`src/rtl/load_store_unit.sv`:
```
// Load/store unit: 16-bit big-endian word and byte accesses to a byte-addressed
// data memory; byte stores use read-modify-write, misaligned word accesses error out.
module load_store_unit (
  input  logic        clk,
  input  logic        reset_n,
  input  logic        req_valid,
  output logic        req_ready,
  input  logic        req_write,
  input  logic        req_byte,
  input  logic        req_signed,
  input  logic [7:0]  req_addr,
  input  logic [15:0] req_wdata,
  output logic        resp_valid,
  output logic [15:0] resp_rdata,
  output logic        resp_err,
  output logic        mem_read,
  output logic        mem_write,
  output logic [7:0]  mem_addr,
  output logic [15:0] mem_wdata,
  input  logic [15:0] mem_rdata,
  output logic        busy
);

  localparam int unsigned AW = 8;
  localparam int unsigned DW = 16;
  localparam int unsigned BW = 8;

  typedef enum logic [2:0] {IDLE, LD, ST, RMW_RD, RMW_WR} state_t;

  state_t        state;
  logic [AW-1:0] addr_q;
  logic [DW-1:0] wdata_q;
  logic          byte_q;
  logic          signed_q;
  logic          write_q;
  logic [DW-1:0] merge_q;

  logic          low_lane_c;
  logic [AW-1:0] eff_addr_c;
  logic [BW-1:0] lane_c;
  logic [DW-1:0] load_data_c;
  logic [DW-1:0] merged_c;

  // A byte at the last address lives in the low lane of the word at 0xFE.
  always_comb begin
    low_lane_c  = (addr_q == 8'hFF);
    eff_addr_c  = low_lane_c ? 8'hFE : addr_q;
    lane_c      = low_lane_c ? mem_rdata[7:0] : mem_rdata[15:8];
    load_data_c = mem_rdata;
    if (byte_q)
      load_data_c = signed_q ? {{BW{lane_c[BW-1]}}, lane_c} : {{BW{1'b0}}, lane_c};
    merged_c    = low_lane_c ? {merge_q[15:8], wdata_q[7:0]} : {wdata_q[7:0], merge_q[7:0]};
  end

  // Memory strobes are decoded from the state register alone.
  always_comb begin
    req_ready = (state == IDLE);
    busy      = (state != IDLE);
    mem_read  = 1'b0;
    mem_write = 1'b0;
    mem_addr  = '0;
    mem_wdata = '0;
    case (state)
      LD, RMW_RD: begin
        mem_read = 1'b1;
        mem_addr = eff_addr_c;
      end
      ST: begin
        mem_write = write_q;
        mem_addr  = addr_q;
        mem_wdata = wdata_q;
      end
      RMW_WR: begin
        mem_write = write_q;
        mem_addr  = eff_addr_c;
        mem_wdata = merged_c;
      end
      default: ;
    endcase
  end

  always_ff @(posedge clk or negedge reset_n) begin
    if (!reset_n) begin
      state      <= IDLE;
      addr_q     <= '0;
      wdata_q    <= '0;
      byte_q     <= 1'b0;
      signed_q   <= 1'b0;
      write_q    <= 1'b0;
      merge_q    <= '0;
      resp_valid <= 1'b0;
      resp_rdata <= '0;
      resp_err   <= 1'b0;
    end else begin
      resp_valid <= 1'b0;
      resp_rdata <= '0;
      resp_err   <= 1'b0;
      case (state)
        IDLE: begin
          if (req_valid && req_ready) begin
            addr_q   <= req_addr;
            wdata_q  <= req_wdata;
            byte_q   <= req_byte;
            signed_q <= req_signed;
            write_q  <= req_write;
            if (!req_byte && (req_addr == 8'hFF)) begin
              resp_valid <= 1'b1;
              resp_err   <= 1'b1;
            end else if (!req_write) begin
              state <= LD;
            end else if (!req_byte) begin
              state <= ST;
            end else begin
              state <= RMW_RD;
            end
          end
        end
        LD: begin
          resp_valid <= 1'b1;
          resp_rdata <= load_data_c;
          state      <= IDLE;
        end
        ST: begin
          resp_valid <= 1'b1;
          state      <= IDLE;
        end
        RMW_RD: begin
          merge_q <= mem_rdata;
          state   <= RMW_WR;
        end
        RMW_WR: begin
          resp_valid <= 1'b1;
          state      <= IDLE;
        end
        default: state <= IDLE;
      endcase
    end
  end

endmodule
```
`config.mk`:
```
export PLATFORM = asap7
export DESIGN_NAME = load_store_unit
export DESIGN_NICKNAME = d
export VERILOG_FILES = /design/src/rtl/load_store_unit.sv
export SDC_FILE = /design/constraint.sdc
export NUM_CORES = 1
export LEC_CHECK = 0
export ABC_AREA = 1
export BUFFER_PORTS_ARGS = -buffer_cell BUFx2_ASAP7_75t_R
export CORE_MARGIN = 1.2
export CORE_UTILIZATION = 40
export CORNER = BC
export CTS_BUF_LIST = BUFx2_ASAP7_75t_R
export DETAILED_ROUTE_END_ITERATION = 6
export GPL_TIMING_DRIVEN = 1
export PLACE_DENSITY = 0.67
export SLEW_MARGIN = 0
export SYNTH_ARGS = -nofsm -noshare
export SYNTH_HDL_FRONTEND = slang
export SYNTH_SLANG_ARGS = --single-unit
```
`constraint.sdc`:
```
# times in ps, capacitances in fF
create_clock -name clk -period 210 [get_ports clk]
set_clock_uncertainty 5 [all_clocks]
set_input_delay 42 -clock clk [delete_from_list [all_inputs] [get_ports clk]]
set_output_delay 42 -clock clk [all_outputs]
set_load 0.5 [all_outputs]
```
Word-level counts from Yosys, hierarchy flattened
Index checks and enable logic that the tools add are counted.

Equality and inequality tests: 8. Multiplexer cells: 19. Reductions and logical operators: 11.

Operators with widths (number): two-way mux 16 bit (4); case mux 16 bit (2 select lines) (1); == test 8 bit (second input constant) (2); two-way mux 8 bit (2); case mux 8 bit (2 select lines) (1); == test 3 x 2 -> 1 bit (second input constant) (2); two-way mux 1 bit (6); two-way mux 3 bit (2); case mux 3 bit (2 select lines) (1); OR reduction 3 bit (2); AND reduction 2 bit (2); OR reduction 2 bit (2); == test 3 x 1 -> 1 bit (second input constant) (1); == test 3 bit (second input constant) (1); logical NOT 3 bit (1); nonzero test 3 bit (1); logical AND 1 bit (2); two-way mux 2 bit (1); != test 2 x 1 -> 1 bit (second input constant) (1); != test 2 bit (second input constant) (1); case mux 1 bit (2 select lines) (1); logical NOT 1 bit (1).

Flip-flop bits (word level): 64. Bits of input ports: 46. Logic and storage cells: 48.

Longest topological paths before layout
Word-level depth: 5. Depth in mapped cells: 6. Depth with buffers taken out: 6.

Worst setup path after synthesis
Ideal clock, no wire load.

Path type: register to output. From: register state[2]. To: output mem_wdata[0]. Data arrival time: 146.2 ps. Required time: 163.0 ps. Setup slack: 16.8 ps. Cell stages (with the launch flop): 6. Path buffers: 1. Path through: DFFASRHQNx1 INVx2 AND3x1 BUFx3 AO21x2 AO21x1.

Word-level cells in the longest chain between the ends: 2. Elaborated cells on any way between the ends: 3.

RTL lines: from (decl) (line 30) `state_t state;`; from (signal assigned) (line 84) `state <= IDLE;`; from (signal assigned) (line 110) `state <= LD;`; from (signal assigned) (line 112) `state <= ST;`; == test 3 bit or == test 3 x 2 -> 1 bit (tied branches) (line 63) `case (state)`; case mux 16 bit (2 select lines) * (line 63); to (decl) (line 19) `output logic [15:0] mem_wdata,`.

Mark *: on every way between the ends. The rest lies on a longest branch, timed or not.

Worst setup path in the final report
From: register state[2]. To: output mem_addr[2].

Word-level cells in the longest chain between the ends: 3. Elaborated cells on any way between the ends: 6.

RTL lines: == test 3 x 2 -> 1 bit, or another cell as far along (line 63); OR reduction 3 bit (no line); case mux 8 bit (2 select lines) * (line 63); to (decl) (line 18) `output logic [7:0] mem_addr,`.

Marked as above.

==> impl_results.md <==
* Sequential standard cell area at 24.26 um^2
* DRC violations left at 0
* Seq pwr share at between 40% and 50%
* Unique cell type count in the Yosys netlist at 26
* Crit path launch: state[2]$_DFFE_PN0P_
* Part of the Yosys area used for sequential elements at 50.17%
* Syn Area/Cell at 0.1435 um^2
* Hold Path Origin: mem_rdata[15]
* Largest net degree at the start of global routing at 27
* Reg2reg path depth at 9
* Post-Syn Instances at 337
* H-tree levels at 3
* TritonCTS clock tree: built
* Multi-input logic area at 21.01 um^2
* Crit start category: flop
* Routed Antenna Nets at 0
* CTS Sinks at 64
* Syn-to-layout area delta at 36.81%
* CP Max Fanout at 5
* CP required at 163 ps
* Routability Congestion at 0.6268
* Final worst path period share at 121.7%
* Routed WL at around 1.1 mm
* Cell Int Power at just under 0.0008 W
* TritonCTS buffer count at 9
* Wl on M2 at 407 um
* Placed Cells at 582
* Fmax at 3913 MHz
* Clock buffer depth at 2
* Asr flop ratio synth at between 90% and 100%
* Wirelength per Cell at 1.756 um
* NetSw at 0.0004517 W
* Power Density at 18530 nW/um^2
* Die W at 13.40 um
* Worst-Skew Late Latency at 47 ps
* Site Rows at 40
* Layout cell share with drive strength beyond 1 at 39.09%
* Final Hold Fails at 0
* Top-area cell type share of the netlist area at 50.17%
* Crit Path Class: reg -> out
* R2R setup slack at between 1 and 1.5 ps
* Via count at between 3000 and 4000
* Worst r2r src: state[2]$_DFFE_PN0P_
* Area contributors post-synth: DFFASRHQNx1 50%, AO21x1 10%, NOR2x1 8.9%, AND3x1 5.4%, INVx1 4.0%
* Final WS setup at -45.53 ps
* Clock transition at path regs at 26 ps
* Setup Viol. Count Final at 26
* GRT Overall Usage at between 7 and 8%
* M4 wire length at ~95 um
* Port Buffers at 91
* Predominant post-synthesis flop cell: DFFASRHQNx1
* Final min period at 255.5 ps
* Grt ovf at 0
* Register bit total from synthesis at 64
* # diodes at 0
* Fin Hold WS at between 4 and 5 ps
* Peak VDD IR at 0.008185 V
* Ports at 92
* Leakage power total at 33.33 nW
* Cell area after synthesis at between 40 and 50 um^2
* MaxCap Viol Count at 0
* Hold Crit Endpoint: merge_q[15]$_DFFE_PN0P_
* First-pass GRT wire length at between 1.5 and 2 mm
* Top Layer Used: M5
* Synth warnings at 1
* Capturing point of the worst reg2reg path: addr_q[2]$_DFFE_PN0P_
* DIE AREA at 179.4 um^2
* DR vias/cell at approximately 5.9
* Switching share of power at a little under two fifths
* Vias in the first global route at 3588
* Status: finished, violations left
* Crit. End Element: primary output
* DRT iter0 DRCs at between 100 and 150
* Worst rel slew slack at 70.21%
* Initial Utilization at 41.05%
* Core box area at 117.8 um^2
* Worst Hold Path Cells at 2
* Root Driver: BUFx2
* Yosys top cell by area: DFFASRHQNx1
* Max-slew violations at 0
* RSZ-0062 raised after global routing: yes
* Worst hold path class: in -> reg
* DR pass1 iterations at 4
* WP data arrival at between 200 and 250 ps
* Nets at 591
* Most common cell after layout, fill and taps aside: BUFx2
* Combinational power share at 35.9%
* Clock power share at 19.9%
* Most frequent cells in the layout: 97 x BUFx2, 64 x DFFASRHQNx1, 64 x TIEHIx1
* Die height at 13.40 um
* WL M3 at 531 um
* Fillcell total at between 600 and 700
* Finished Layout Cells at 630
* Failing checks: negative setup slack
* Actual slew at the worst max-slew pin at between 90 and 100 ps
* HPWL after detailed placement at approximately 860 um
-- metrics by stage --
step	TNS (ps)	utilization (%)	cell area (um^2)	worst slack, ps	total power [W]
2_1_floorplan	0	-	51.12	16.82	0.0008348
3_3_place_gp	0	51.83	61.06	4.670	0.0009451
3_5_place_dp	0	51.83	61.06	2.962	0.0009500
4_1_cts	-976.1	54.68	64.41	-42.16	0.001211
5_1_grt	-1288	56.16	66.16	-53.34	0.001274
6_report	-1027	56.16	66.16	-45.53	0.001226
-- critical path, cell delays in order (launching register included) --
cell and delay (ps):
DFFASRHQNx1 50, BUFx3 20, AND3x4 20, NOR2x2 8, OA21x2 22, BUFx6f 18, NOR2x2 7, BUFx3 12
-- routing by layer --
metal / global-route usage (%) / vias up
M7: 0 / -
M4: 2.650 / 70
M3: 14.41 / 227
M5: 4.137 / 0
M1: - / 1443
M2: 16.47 / 1985
M6: 0 / 0
-- power groups by stage --
stage / logic, W / registers, W / clock network, W
4_1_cts: 0.000422 / 0.000542 / 0.000248
6_report: 0.000440 / 0.000542 / 0.000244
3_3_place_gp: 0.000393 / 0.000552 / 0
3_5_place_dp: 0.000397 / 0.000553 / 0
2_1_floorplan: 0.000288 / 0.000547 / 0
5_1_grt: 0.000462 / 0.000548 / 0.000265
-- final cells by class --
class	count	share of cell area (%)
Multi-Input combinational cell	208	31.75
Tap cell	80	3.526
Clock inverter	7	0.7272
Inverter	50	3.504
Clock buffer	9	0.9916
Sequential cell	64	36.67
Tie cell	64	4.231
Timing Repair Buffer	148	18.60
-- kinds of logic (layout without fill, tap and decap cells) --
kind of cell	after synthesis	after routing	synth area share, %
simple gates	111	112	22.04
other cells	1	64	0.09044
compound gates	96	96	19.78
flops	64	64	50.17
buf+inv	65	214	7.929
-- synth_stat cells, types with 3 or more instances --
master,n
DFFASRHQNx1,64
AO21x1,58
NOR2x1,49
INVx1,44
AND3x1,30
OA21x2,15
NAND2x1,11
AOI21x1,10
AND2x2,8
OAI22x1,8
BUFx2,5
BUFx3,4
BUFx6f,4
INVx2,4
NOR2x2,4
NAND2x2,3
OAI21x1,3
-- flip-flops by register name (all words and copies together) (netlist names) --
register / cells
merge_q: 16
state: 3
resp_valid: 1
resp_rdata: 16
write_q: 1
byte_q: 1
wdata_q: 16
resp_err: 1
signed_q: 1
addr_q: 8
-- worst max path at each step --
stage	end	slack (ps)	cells past startpoint
2_1_floorplan	mem_wdata[0]	17	5
3_3_place_gp	resp_rdata[11]$_DFF_PN0_	5	8
3_5_place_dp	resp_rdata[10]$_DFF_PN0_	3	8
4_1_cts	mem_wdata[7]	-42	6
5_1_grt	mem_addr[2]	-53	7
6_report	mem_addr[2]	-46	7
-- repair_timing --
action | in CTS | in global routing
cloned | 1 | 0
hold buffers | 6 | 11
endpoints found under the hold margin | 6 | 18
pin swaps | 16 | 16
setup buffers | 11 | 4
gates resized for setup | 25 | 14
setup endpoints to repair | 36 | 43
Note: power is estimated with default switching activity, not from simulation.
